File: src/rtl/fetch_pkg.sv
// Shared types and helpers for the instruction-fetch stage.
// No logic of its own. Holds the state encoding, default widths and the PC increment.
// Not applicable: this package contains no datapath and applies no backpressure.
package fetch_pkg;

  localparam int unsigned IW_DEF = 13;
  localparam int unsigned DW_DEF = 9;
  localparam logic [8:0]  HALT_OP_DEF = 9'h1FF;

  typedef enum logic [1:0] {
    IDLE = 2'd0,
    RUN  = 2'd1,
    HALT = 2'd2
  } state_t;

  // Next sequential fetch address. The result is masked to iw bits, so the top
  // address wraps to 0. iw must be less than 32.
  function automatic logic [31:0] pc_next(input logic [31:0] pc, input int unsigned iw);
    logic [31:0] mask;
    mask = (32'd1 << iw) - 32'd1;
    return (pc + 32'd1) & mask;
  endfunction

endpackage

File: src/rtl/prog_counter.sv
// Program counter register: a load has priority over an increment, otherwise the value holds.
// The new value is visible on pc one cycle after load_en or inc_en.
// There is no backpressure of its own; the owner gates inc_en.
module prog_counter
  import fetch_pkg::*;
#(
  parameter int unsigned IW = IW_DEF
) (
  input  logic          clk,
  input  logic          rst_n,
  input  logic          load_en,
  input  logic [IW-1:0] load_val,
  input  logic          inc_en,
  output logic [IW-1:0] pc
);

  logic [IW-1:0] pc_q;

  // PC register: load (start/redirect) beats increment, increment wraps at 2**IW.
  always_ff @(posedge clk or negedge rst_n) begin
    if (!rst_n) begin
      pc_q <= '0;
    end else if (load_en) begin
      pc_q <= load_val;
    end else if (inc_en) begin
      pc_q <= IW'(pc_next(32'(pc_q), IW));
    end
  end

  assign pc = pc_q;

endmodule

File: src/rtl/fetch_unit.sv
// Instruction fetch: PC to InstROM, one-entry instruction register, redirect and HALT (FETCH_REL_BRANCH_EN: relative branches).
// A ROM word appears on Inst one cycle after the PC addresses it; back-to-back rate is 1 instruction per cycle.
// While InstValid is high and InstReady is low, PC, Inst and InstPC hold; a redirect costs one bubble.
module fetch_unit
  import fetch_pkg::*;
#(
  parameter int unsigned    IW      = IW_DEF,
  parameter int unsigned    DW      = DW_DEF,
  parameter logic [DW-1:0]  HALT_OP = DW'(HALT_OP_DEF)
) (
  input  logic          Clk,
  input  logic          Reset,
  input  logic          Start,
  input  logic [IW-1:0] StartAddr,
  output logic [IW-1:0] InstAddress,
  input  logic [DW-1:0] InstIn,
  output logic          InstValid,
  input  logic          InstReady,
  output logic [DW-1:0] Inst,
  output logic [IW-1:0] InstPC,
  input  logic          BranchEn,
  input  logic [IW-1:0] BranchTarget,
  output logic          Done
);

  state_t        state_q, state_d;
  logic [DW-1:0] inst_q;
  logic [IW-1:0] inst_pc_q;
  logic          inst_vld_q, inst_vld_d;
  logic          done_q, done_d;
  logic          inst_load;
  logic          pc_load, pc_inc;
  logic [IW-1:0] pc_load_val;
  logic [IW-1:0] pc;
  logic [IW-1:0] branch_tgt;

`ifdef FETCH_REL_BRANCH_EN
  // Offset is relative to the instruction being resolved; the sum wraps at 2**IW.
  assign branch_tgt = inst_pc_q + BranchTarget;
`else
  assign branch_tgt = BranchTarget;
`endif

  prog_counter #(.IW(IW)) u_pc (
    .clk      (Clk),
    .rst_n    (Reset),
    .load_en  (pc_load),
    .load_val (pc_load_val),
    .inc_en   (pc_inc),
    .pc       (pc)
  );

  // Next state, PC control and instruction-register control.
  always_comb begin
    state_d     = state_q;
    inst_vld_d  = inst_vld_q;
    done_d      = done_q;
    inst_load   = 1'b0;
    pc_load     = 1'b0;
    pc_inc      = 1'b0;
    pc_load_val = StartAddr;
    case (state_q)
      IDLE, HALT: begin
        if (Start) begin
          state_d     = RUN;
          pc_load     = 1'b1;
          pc_load_val = StartAddr;
          inst_vld_d  = 1'b0;
          done_d      = 1'b0;
        end else if (state_q == HALT) begin
          // The HALT word drains through the normal handshake; Done follows one cycle
          // after the register is seen empty.
          if (inst_vld_q && InstReady) inst_vld_d = 1'b0;
          if (!inst_vld_q) done_d = 1'b1;
        end
      end
      RUN: begin
        if (BranchEn) begin
          pc_load     = 1'b1;
          pc_load_val = branch_tgt;
          inst_vld_d  = 1'b0;
        end else if (!inst_vld_q || InstReady) begin
          inst_load  = 1'b1;
          inst_vld_d = 1'b1;
          if (InstIn == HALT_OP) begin
            // The PC parks on the HALT address.
            state_d = HALT;
          end else begin
            pc_inc = 1'b1;
          end
        end
      end
      default: state_d = IDLE;
    endcase
  end

  // State, instruction register, valid flag and done flag.
  always_ff @(posedge Clk or negedge Reset) begin
    if (!Reset) begin
      state_q    <= IDLE;
      inst_q     <= '0;
      inst_pc_q  <= '0;
      inst_vld_q <= 1'b0;
      done_q     <= 1'b0;
    end else begin
      state_q    <= state_d;
      inst_vld_q <= inst_vld_d;
      done_q     <= done_d;
      if (inst_load) begin
        inst_q    <= InstIn;
        inst_pc_q <= pc;
      end
    end
  end

  assign InstAddress = pc;
  assign InstValid   = inst_vld_q;
  assign Inst        = inst_q;
  assign InstPC      = inst_pc_q;
  assign Done        = done_q;

endmodule

File: config.mk
export PLATFORM = asap7
export DESIGN_NAME = fetch_unit
export DESIGN_NICKNAME = d
export VERILOG_FILES = /design/src/rtl/fetch_pkg.sv /design/src/rtl/prog_counter.sv /design/src/rtl/fetch_unit.sv
export SDC_FILE = /design/constraint.sdc
export NUM_CORES = 1
export LEC_CHECK = 0
export ABC_AREA = 1
export ABC_CLOCK_PERIOD_IN_PS = 420
export BUFFER_PORTS_ARGS = -buffer_cell BUFx2_ASAP7_75t_R
export CAP_MARGIN = 10
export CORE_ASPECT_RATIO = 2
export CORE_MARGIN = 1
export CORE_UTILIZATION = 40
export CORNER = TC
export DETAILED_ROUTE_END_ITERATION = 16
export SYNTH_ARGS = -nofsm -noshare
export SYNTH_HDL_FRONTEND = slang
export SYNTH_SLANG_ARGS = --single-unit
export TNS_END_PERCENT = 30
File: constraint.sdc
# times in ps, capacitances in fF
create_clock -name Clk -period 420 [get_ports Clk]
set_clock_uncertainty 15 [all_clocks]
set_input_delay 21 -clock Clk [delete_from_list [all_inputs] [get_ports Clk]]
set_output_delay 21 -clock Clk [all_outputs]
set_load 0.5 [all_outputs]
==> impl_metrics.json, run 1 <==
{
  "status": "completed",
  "fin_nets": 464,
  "cp_cell_sequence": "INVx3, NAND2x2, NOR2x2, NOR2x2, NAND2x2, NOR2x1, AOI21x1, BUFx2",
  "root_buffer": "BUFx4",
  "place_area_um2": 44.0,
  "start_util_pct": 41.1,
  "rows": 48,
  "finalHoldViolations": 0,
  "min_period_ps": 353,
  "cp-start-kind": "register",
  "rr_startpoint": "state_q[0]$_DFFE_PN0P_",
  "insertedDiodeCount": 0,
  "tightest_slew_ps": 144,
  "wl_m2_um": 268,
  "ys.flop_type": "DFFASRHQNx1",
  "pwr-share-seq_pct": 41.2,
  "p_leak_uw": 0.0307,
  "drv_cap": 0,
  "top_layer_used": "M5",
  "first_pass_iters": 3,
  "avgSynthCellArea_um2": 0.134,
  "async_flop_share_pct": 100,
  "gp_congestion": 0.556,
  "finalSetupViolCount": 0,
  "clkPwrFrac_pct": 23.7,
  "combPwrFrac_pct": 35.1,
  "routedWlPerCell_um": 1.59,
  "grt_max_degree": 47,
  "fin_area_um2": 48.5,
  "grt_pass1_vias": 2887,
  "dp_hpwl_um": 622,
  "wl_m4_um": 65,
  "rr_worst_depth": 8,
  "yosys_warnings": 1,
  "port_buffers": 76,
  "drive_gt1_share_pct": 37.2,
  "yosys-top-cells-count": "44 x NOR2x1, 43 x INVx1, 39 x DFFASRHQNx1",
  "tritoncts": "done",
  "die_y_um": 15.2,
  "synth.most_common_cell": "NOR2x1",
  "core_um2": 84.7,
  "crit_type": "reg2reg",
  "antenna_left": 0,
  "cp_data_required_time_ps": 445,
  "setup_slack_ps": 66.7,
  "cts_max_level": 2,
  "wl_um": 830,
  "p_sw_share_pct": 34.4,
  "clock_latency_ps": 56,
  "synth-seq-area-share_pct": 42.5,
  "internal_power_uw": 199,
  "max_freq_ghz": 2.83,
  "hold_class": "in2async",
  "ys_seq_elements": 39,
  "crit_fanout": 16,
  "drv_slew": 0,
  "cts.sinks": 39,
  "synth_top_area_share_pct": 42.5,
  "slew_headroom_pct": 54.9,
  "dieArea_um2": 131,
  "synthCells": 260,
  "synth_cell_types": 26,
  "r2r_setup_slack_ps": 67,
  "track_usage_pct": 8.14,
  "drc": 0,
  "dpl_worst_slack_ps": 79.4,
  "cts.clk_slew.worst_paths_ps": 23,
  "cts_resized": 0,
  "synth_top_cell_by_area": "DFFASRHQNx1",
  "wl_m3_um": 462,
  "ys_top_cells_by_area": "DFFASRHQNx1 42%, NOR2x1 11%, AO21x1 7.3%",
  "fin_crit_sh_pct": 84.1,
  "hold_slack_ps": 2.60,
  "syn_to_final_growth_pct": 39.4,
  "fin_setup_tns_ps": 0,
  "arrival_ps": 379,
  "cts_buffers": 5,
  "synth_area_um2": 34.8,
  "fin_util_pct": 57.3,
  "die_w_um": 8.60,
  "critPathCaptureType": "register",
  "drt-initial-drc-count": 32,
  "power_density_nw_per_um2": 6260,
  "reg2reg_to": "u_pc.pc[2]$_DFFE_PN0P_",
  "grt_pass1_wl_mm": 1.35,
  "ir_drop_v": 0.00172,
  "max_stage_delay_ps": 76,
  "slowest_stage": "DFFASRHQNx1",
  "io_pins": 77,
  "viasPerCell": 5.37,
  "grt_setup_unrepaired": "no",
  "cts_buffer_depth": 2,
  "num_vias": 2800,
  "p_switching_uw": 104,
  "grt-ovfl-total": 0
}
-- through the flow --
step | std cells | total power [uW]
floorplan | 298 | 191
global placement | 462 | 226
detailed placement | 462 | 227
CTS | 521 | 306
global route | 521 | 316
finish | 521 | 304
-- flip-flops by register name, summed over array words and instances (netlist names) --
register and flops:
Done 1, Inst 9, InstValid 1, u_pc.pc 13, state_q 2, InstPC 13
-- layout by cell type, fill, tap and decap left out --
cell / n
AO21x1: 29
DFFASRHQNx1: 39
AND3x1: 2
BUFx4: 5
BUFx10: 1
AND2x2: 6
AO22x1: 1
OR3x1: 4
BUFx3: 1
NAND2x2: 5
AOI22x1: 4
INVx1: 43
NOR2x1: 44
INVx2: 1
INVx4: 1
AO32x1: 9
TIEHIx1: 39
INVx3: 1
AOI21x1: 17
OAI21x1: 14
NOR2x2: 3
NAND2x1: 18
OA21x2: 1
XOR2x2: 4
BUFx2: 129
NOR3x1: 4
-- power groups by stage --
| stage | Clock, uW | Combinational [uW] | Sequential [uW] |
|---|---|---|---|
| final | 72.0 | 107 | 125 |
| after global routing | 76.2 | 113 | 127 |
| after CTS | 73.2 | 108 | 125 |
| after detailed placement | 0 | 98.6 | 128 |
| after global placement | 0 | 98.2 | 128 |
| after floorplan | 0 | 65.8 | 126 |
-- layer usage --
layer,vias up,global-route usage (%)
M3,145,19.1
M7,-,0
M6,0,0
M1,1120,-
M2,1492,14.6
M5,0,2.95
M4,43,2.65
-- repair_timing --
item / in CTS / in global routing
hold endpoints to repair: 61 / 0
setup buffers: 0 / 0
hold buffers: 51 / 0
-- how the worst max path moves through the flow --
stage	slack, ps	cells past startpoint	end	start
2_1_floorplan	140	8	u_pc.pc[0]$_DFFE_PN0P_	state_q[0]$_DFFE_PN0P_
3_3_place_gp	83	7	u_pc.pc[6]$_DFFE_PN0P_	state_q[0]$_DFFE_PN0P_
3_5_place_dp	79	7	u_pc.pc[6]$_DFFE_PN0P_	state_q[0]$_DFFE_PN0P_
4_1_cts	69	8	u_pc.pc[2]$_DFFE_PN0P_	state_q[0]$_DFFE_PN0P_
5_1_grt	52	8	u_pc.pc[2]$_DFFE_PN0P_	state_q[0]$_DFFE_PN0P_
6_report	67	8	u_pc.pc[2]$_DFFE_PN0P_	state_q[0]$_DFFE_PN0P_
-- layout make-up --
type	count	area, um^2
clock buffers	8	0.860
fillers	507	36.1
inverters	46	2.10
multi-input cells	165	16.9
flip-flops and latches	39	14.8
well taps	96	2.80
tie cells	39	1.71
repair buffers	128	9.35
-- cells by family after synthesis --
family	synth area share, %
AOI/OAI and AO/OA	23.0
xor gates and xnor gates	1.84
buffers and inverters	8.75
DFF	42.5
other	0.126
and+or+nand+nor	23.8
-- critical path: cells and delay by family, from the launching register on --
kind	cells	cell delay, ps
DFF	1	76
buffers and inverters	2	40
and+or+nand+nor	5	184
AOI/OAI and AO/OA	1	16
No activity file was read; power rests on OpenSTA's default activity.
==> run 2: changes to the inputs <==
Settings changed: ABC_CLOCK_PERIOD_IN_PS 420 to 355.
Clock period 420 ps to 355 ps, I/O delays scaled along.
==> run 2 against run 1 <==
Against the previous run:
- clock power up 20%
- highest routed layer unchanged
- largest power group unchanged
- utilization up 0.91 points
- sequential cell count unchanged
- critical path type unchanged
- first-iteration DRC count grew 6.3%
- maximum frequency up 9.3%
==> impl_metrics.json, run 2 (same netlist as run 1, synthesis figures left out) <==
{
  "finalHoldViolations": 0,
  "track_usage_pct": 8.18,
  "drv_slew": 0,
  "finalSetupViolCount": 0,
  "tritoncts": "done",
  "crit_family": "simple AND/OR/NAND/NOR gates",
  "cts_buffer_depth": 2,
  "dp_hpwl_um": 628,
  "cts_max_level": 2,
  "viasPerCell": 5.36,
  "drive_gt1_share_pct": 38.6,
  "antenna_left": 0,
  "start_util_pct": 41.1,
  "min_period_ps": 323,
  "tightest_slew_ps": 183,
  "clock_latency_ps": 57,
  "grt_pass1_wl_mm": 1.35,
  "dpl_worst_slack_ps": 41.7,
  "setup_slack_ps": 31.8,
  "post-cts-setup-buffers": 0,
  "max_stage_delay_ps": 76,
  "max_freq_ghz": 3.09,
  "wl_m2_um": 271,
  "mostFrequentLayoutCells": "136 x BUFx2, 44 x NOR2x1, 43 x INVx1",
  "reg2reg_to": "u_pc.pc[2]$_DFFE_PN0P_",
  "grt-ovfl-total": 0,
  "drv_cap": 0,
  "first_pass_iters": 2,
  "rr_worst_depth": 8,
  "wl_m3_um": 464,
  "cts.sinks": 39,
  "die_w_um": 8.60,
  "syn_to_final_growth_pct": 41.6,
  "port_buffers": 76,
  "arrival_ps": 351,
  "r2r_setup_slack_ps": 32,
  "rr_startpoint": "state_q[0]$_DFFE_PN0P_",
  "slowest_stage": "DFFASRHQNx1",
  "fin_area_um2": 49.3,
  "slew_headroom_pct": 42.7,
  "status": "completed",
  "cpMostUsedCell": "NAND2x2",
  "wl_um": 829,
  "power_uw": 365,
  "cp_cell_sequence": "INVx3, NAND2x2, NOR3x1, OAI21x1, NAND2x2, NOR2x1, AOI21x1, BUFx2",
  "crit_fanout": 16,
  "io_pins": 77,
  "num_vias": 2847,
  "final_common_cell": "BUFx2",
  "min_to": "u_pc.pc[9]$_DFFE_PN0P_",
  "cts_buffers": 5,
  "p_leak_uw": 0.0315,
  "core_um2": 84.7,
  "cp_data_required_time_ps": 382,
  "cp_num_buf_inv": 2,
  "root_buffer": "BUFx4",
  "hold_depth": 5,
  "ir_drop_v": 0.00203,
  "routedWlPerCell_um": 1.56,
  "cp_num_cells": 8,
  "drt-initial-drc-count": 34,
  "hold_class": "in2reg",
  "fin_nets": 474,
  "holdCritStartpoint": "BranchTarget[9]",
  "place_area_um2": 44.2,
  "wl_m4_um": 56,
  "nFillCells": 530,
  "cts.clk_slew.worst_paths_ps": 24,
  "hold_slack_ps": 1.62,
  "dieArea_um2": 131,
  "fin_setup_tns_ps": 0,
  "drc": 0,
  "grt_max_degree": 47,
  "insertedDiodeCount": 0,
  "critPathCaptureType": "register",
  "gp_congestion": 0.543,
  "die_y_um": 15.2,
  "grt_pass1_vias": 2809,
  "power_density_nw_per_um2": 7390,
  "fin_crit_sh_pct": 91.0,
  "grt_setup_unrepaired": "no",
  "cp-start-kind": "register",
  "rows": 48,
  "crit_type": "reg2reg"
}
-- run 2: changes by cell type in the layout (fill, tap and decap cells not counted) --
cell / change
BUFx2: +7
BUFx3: +3
-- run 2: report_power, final --
group / internal [uW] / switching, uW
sequential: 130 / 16.1
clock: 42.8 / 43.8
combinational: 66.3 / 65.4
-- run 2: worst max path at each step --
stage	slack [ps]	start	endpoint
global placement	47	state_q[0]$_DFFE_PN0P_	u_pc.pc[6]$_DFFE_PN0P_
CTS	34	state_q[0]$_DFFE_PN0P_	u_pc.pc[2]$_DFFE_PN0P_
finish	32	state_q[0]$_DFFE_PN0P_	u_pc.pc[2]$_DFFE_PN0P_
floorplan	75	state_q[0]$_DFFE_PN0P_	u_pc.pc[0]$_DFFE_PN0P_
detailed placement	42	state_q[0]$_DFFE_PN0P_	u_pc.pc[6]$_DFFE_PN0P_
global route	18	state_q[0]$_DFFE_PN0P_	u_pc.pc[2]$_DFFE_PN0P_
-- run 2: metrics by stage --
stage,utilization (%),std cells
after floorplan,-,298
after global placement,52.2,465
after detailed placement,52.2,465
after CTS,58.2,531
after global routing,58.2,531
final,58.2,531
-- run 2: what timing repair did --
item	4_1_cts	5_1_grt
hold endpoints to repair	63	0
resized for setup	0	0
hold buffers	58	0
-- run 2: layout make-up --
| class | count | area, um^2 | area share [%] |
|---|---|---|---|
| inverters | 46 | 2.10 | 4.26 |
| multi-input cells | 165 | 16.9 | 34.4 |
| flip-flops and latches | 39 | 14.8 | 30.0 |
| tie cells | 39 | 1.71 | 3.46 |
| repair buffers | 138 | 10.1 | 20.5 |
| clock buffers | 8 | 0.860 | 1.74 |
| well taps | 96 | 2.80 | 5.68 |
-- run 2: routing by layer --
metal	share of wire, %	vias to the layer above	track usage [%]
M5	4.3	0	2.88
M1	-	1140	-
M4	6.8	41	2.37
M6	0	0	0
M2	33	1530	14.6
M7	0	-	0
M3	56	136	19.4
-- run 2: worst register-to-register path: stages (launching register included) --
cell,delay [ps]
DFFASRHQNx1,76
INVx3,21
NAND2x2,19
NOR3x1,26
OAI21x1,31
NAND2x2,58
NOR2x1,28
AOI21x1,16
BUFx2,20
==> run 3: changes to the inputs <==
Settings changed: ABC_AREA 1 to unset, PLACE_DENSITY set to 0.66, SETUP_SLACK_MARGIN set to 40.0.
==> run 3 against run 2 <==
Against the previous run:
- clock power decreased by 2.3%
- sequential power shrank 9%
- die area shrank 8.8%
- design area down 8.2%
- setup slack better by 4.1 ps
- sequential cell count stayed put
- maximum frequency rose by 1.3%
- utilization is 1.8 points higher
- routed wire length fell by 7.6%
- largest power group unchanged
==> impl_metrics.json, run 3 <==
{
  "status": "completed",
  "finalHoldViolations": 0,
  "finalSetupViolCount": 0,
  "critPathCaptureType": "register",
  "grt_max_degree": 40,
  "synth-seq-area-share_pct": 47.5,
  "slew_headroom_pct": 44.9,
  "die_w_um": 8.24,
  "fin_crit_sh_pct": 89.9,
  "min_period_ps": 319,
  "rr_startpoint": "u_pc.pc[2]$_DFFE_PN0P_",
  "setup_slack_ps": 35.9,
  "synth_cell_types": 27,
  "synth_top_cell_by_area": "DFFASRHQNx1",
  "pwr-share-seq_pct": 42.1,
  "cp-start-kind": "register",
  "r2r_setup_slack_ps": 36,
  "rr_worst_depth": 5,
  "wl_um": 766,
  "ys_seq_elements": 39,
  "drt-initial-drc-count": 43,
  "crit_fanout": 6,
  "reg2reg_to": "u_pc.pc[11]$_DFFE_PN0P_",
  "power_density_nw_per_um2": 6960,
  "first_pass_iters": 4,
  "routedWlPerCell_um": 1.59,
  "synthCells": 227,
  "p_switching_uw": 94.9,
  "grt_setup_unrepaired": "yes",
  "dieArea_um2": 119,
  "ys_top_cells_by_area": "DFFASRHQNx1 48%, OA21x2 10%, INVx1 6.5%",
  "dpl_worst_slack_ps": 28.3,
  "drive_gt1_share_pct": 49.6,
  "drv_cap": 0,
  "drc": 0,
  "synth_area_um2": 31.1,
  "yosys-top-cells-count": "46 x INVx1, 39 x DFFASRHQNx1, 32 x OA21x2",
  "grt_pass1_vias": 2606,
  "syn_to_final_growth_pct": 45.5,
  "gp_congestion": 0.534,
  "cts_buffers": 5,
  "synth.most_common_cell": "INVx1",
  "root_buffer": "BUFx4",
  "ys.flop_type": "DFFASRHQNx1",
  "antenna_left": 0,
  "start_util_pct": 41.2,
  "max_freq_ghz": 3.13,
  "p_leak_uw": 0.0309,
  "grt-ovfl-total": 0,
  "p_sw_share_pct": 30.1,
  "internal_power_uw": 220,
  "fin_nets": 432,
  "cts.clk_slew.worst_paths_ps": 24,
  "rows": 45,
  "tritoncts": "done",
  "clkPwrFrac_pct": 26.8,
  "crit_type": "reg2reg",
  "cts.sinks": 39,
  "drv_slew": 0,
  "fin_util_pct": 60.0,
  "io_pins": 77,
  "hold_class": "in2async",
  "track_usage_pct": 8.04,
  "cp_cell_sequence": "OR3x1, OR4x2, OR5x1, NAND3x1, OA21x2",
  "avgSynthCellArea_um2": 0.137,
  "async_flop_share_pct": 100,
  "clock_latency_ps": 57,
  "yosys_warnings": 1,
  "cts_max_level": 2,
  "arrival_ps": 344,
  "grt_pass1_wl_mm": 1.21,
  "cp_data_required_time_ps": 379,
  "tightest_slew_ps": 176,
  "power_uw": 315,
  "max_stage_delay_ps": 73,
  "final_common_cell": "BUFx2",
  "viasPerCell": 5.66,
  "core_um2": 75.5,
  "nFillCells": 452,
  "combPwrFrac_pct": 31.0,
  "cts_buffer_depth": 2,
  "insertedDiodeCount": 0,
  "synth_top_area_share_pct": 47.5,
  "fin_setup_tns_ps": 0,
  "mostFrequentLayoutCells": "122 x BUFx2, 46 x INVx1, 39 x DFFASRHQNx1, 39 x TIEHIx1, 32 x OA21x2",
  "die_y_um": 14.5,
  "dp_hpwl_um": 572,
  "ir_drop_v": 0.00151,
  "slowest_stage": "DFFASRHQNx1",
  "port_buffers": 76,
  "num_vias": 2734
}
## run 3: changes by cell type after synthesis, moves of 4 or more
cell     previous run  this run
NOR2x1             44         6
OA21x2              1        32
AOI21x1            17         2
AO21x1             29        16
OAI21x1            14         2
AO32x1              9        14
BUFx2               5        10
NAND2x2             5         0
AND2x2              6        10
AOI22x1             4         0
NOR3x1              4         0
OR4x2               0         4
XOR2x2              4         0
## run 3: how the worst max path moves through the flow
| stage | from | to | slack, ps |
|---|---|---|---|
| after detailed placement | state_q[0]$_DFFE_PN0P_ | u_pc.pc[6]$_DFFE_PN0P_ | 28 |
| after CTS | u_pc.pc[2]$_DFFE_PN0P_ | u_pc.pc[11]$_DFFE_PN0P_ | 37 |
| after global routing | u_pc.pc[2]$_DFFE_PN0P_ | u_pc.pc[11]$_DFFE_PN0P_ | 32 |
| after global placement | state_q[0]$_DFFE_PN0P_ | u_pc.pc[2]$_DFFE_PN0P_ | 32 |
| final | u_pc.pc[2]$_DFFE_PN0P_ | u_pc.pc[11]$_DFFE_PN0P_ | 36 |
| after floorplan | u_pc.pc[0]$_DFFE_PN0P_ | u_pc.pc[12]$_DFFE_PN0P_ | 46 |
## run 3: area by class of cell
class | count | area, um^2 | share of cell area, %
tie | 39 | 1.71 | 3.77
multi-input combinational | 131 | 13.5 | 29.9
sequential | 39 | 14.8 | 32.7
tap | 90 | 2.62 | 5.80
clock buffer | 8 | 0.860 | 1.90
inverter | 46 | 2.01 | 4.44
timing repair buffer | 130 | 9.74 | 21.5
## run 3: power by group through the flow
stage	Clock (uW)	Combinational, uW	Sequential (uW)
floorplan	0	52.6	136
global placement	0	88.8	136
detailed placement	0	89.2	136
CTS	86.2	97.5	133
global route	90.0	104	134
finish	84.6	97.8	133
## run 3: cell families (layout without fill, tap and decap cells)
kind of cell,after synthesis,in the layout,synth area share [%]
other,1,39,0.141
AOI/OAI and AO/OA,74,74,26.0
and+or+nand+nor,56,56,17.0
xor gates and xnor gates,1,1,0.515
DFF,39,39,47.5
buffers and inverters,56,184,8.81
## run 3: what timing repair did
action	CTS	global route
endpoints found under the hold margin	63	5
gates resized for setup	0	0
setup buffers	1	1
hold buffers	39	5
setup endpoints to repair	9	9
## run 3: metal layers
| layer | vias to the layer above | track usage, % | wire length [um] |
|---|---|---|---|
| M2 | 1461 | 14.1 | 237 |
| M5 | 0 | 3.54 | 39 |
| M7 | - | 0 | 0 |
| M6 | 0 | 0 | 0 |
| M4 | 45 | 3.08 | 71 |
| M1 | 1065 | - | - |
| M3 | 163 | 18.2 | 417 |
## run 3: worst max-delay path: cells and delay by family (launching register included)
kind / cells / cell delay, ps
simple gates: 4 / 189
flops: 1 / 73
compound gates: 1 / 24
## run 3: metrics by stage
step / hold slack (ps) / instances / cell area, um^2
2_1_floorplan: -18.4 / 265 / 32.8
3_3_place_gp: 32.4 / 429 / 40.9
3_5_place_dp: 32.0 / 429 / 40.9
4_1_cts: 0.0939 / 477 / 44.8
5_1_grt: 0.405 / 483 / 45.3
6_report: 2.24 / 483 / 45.3
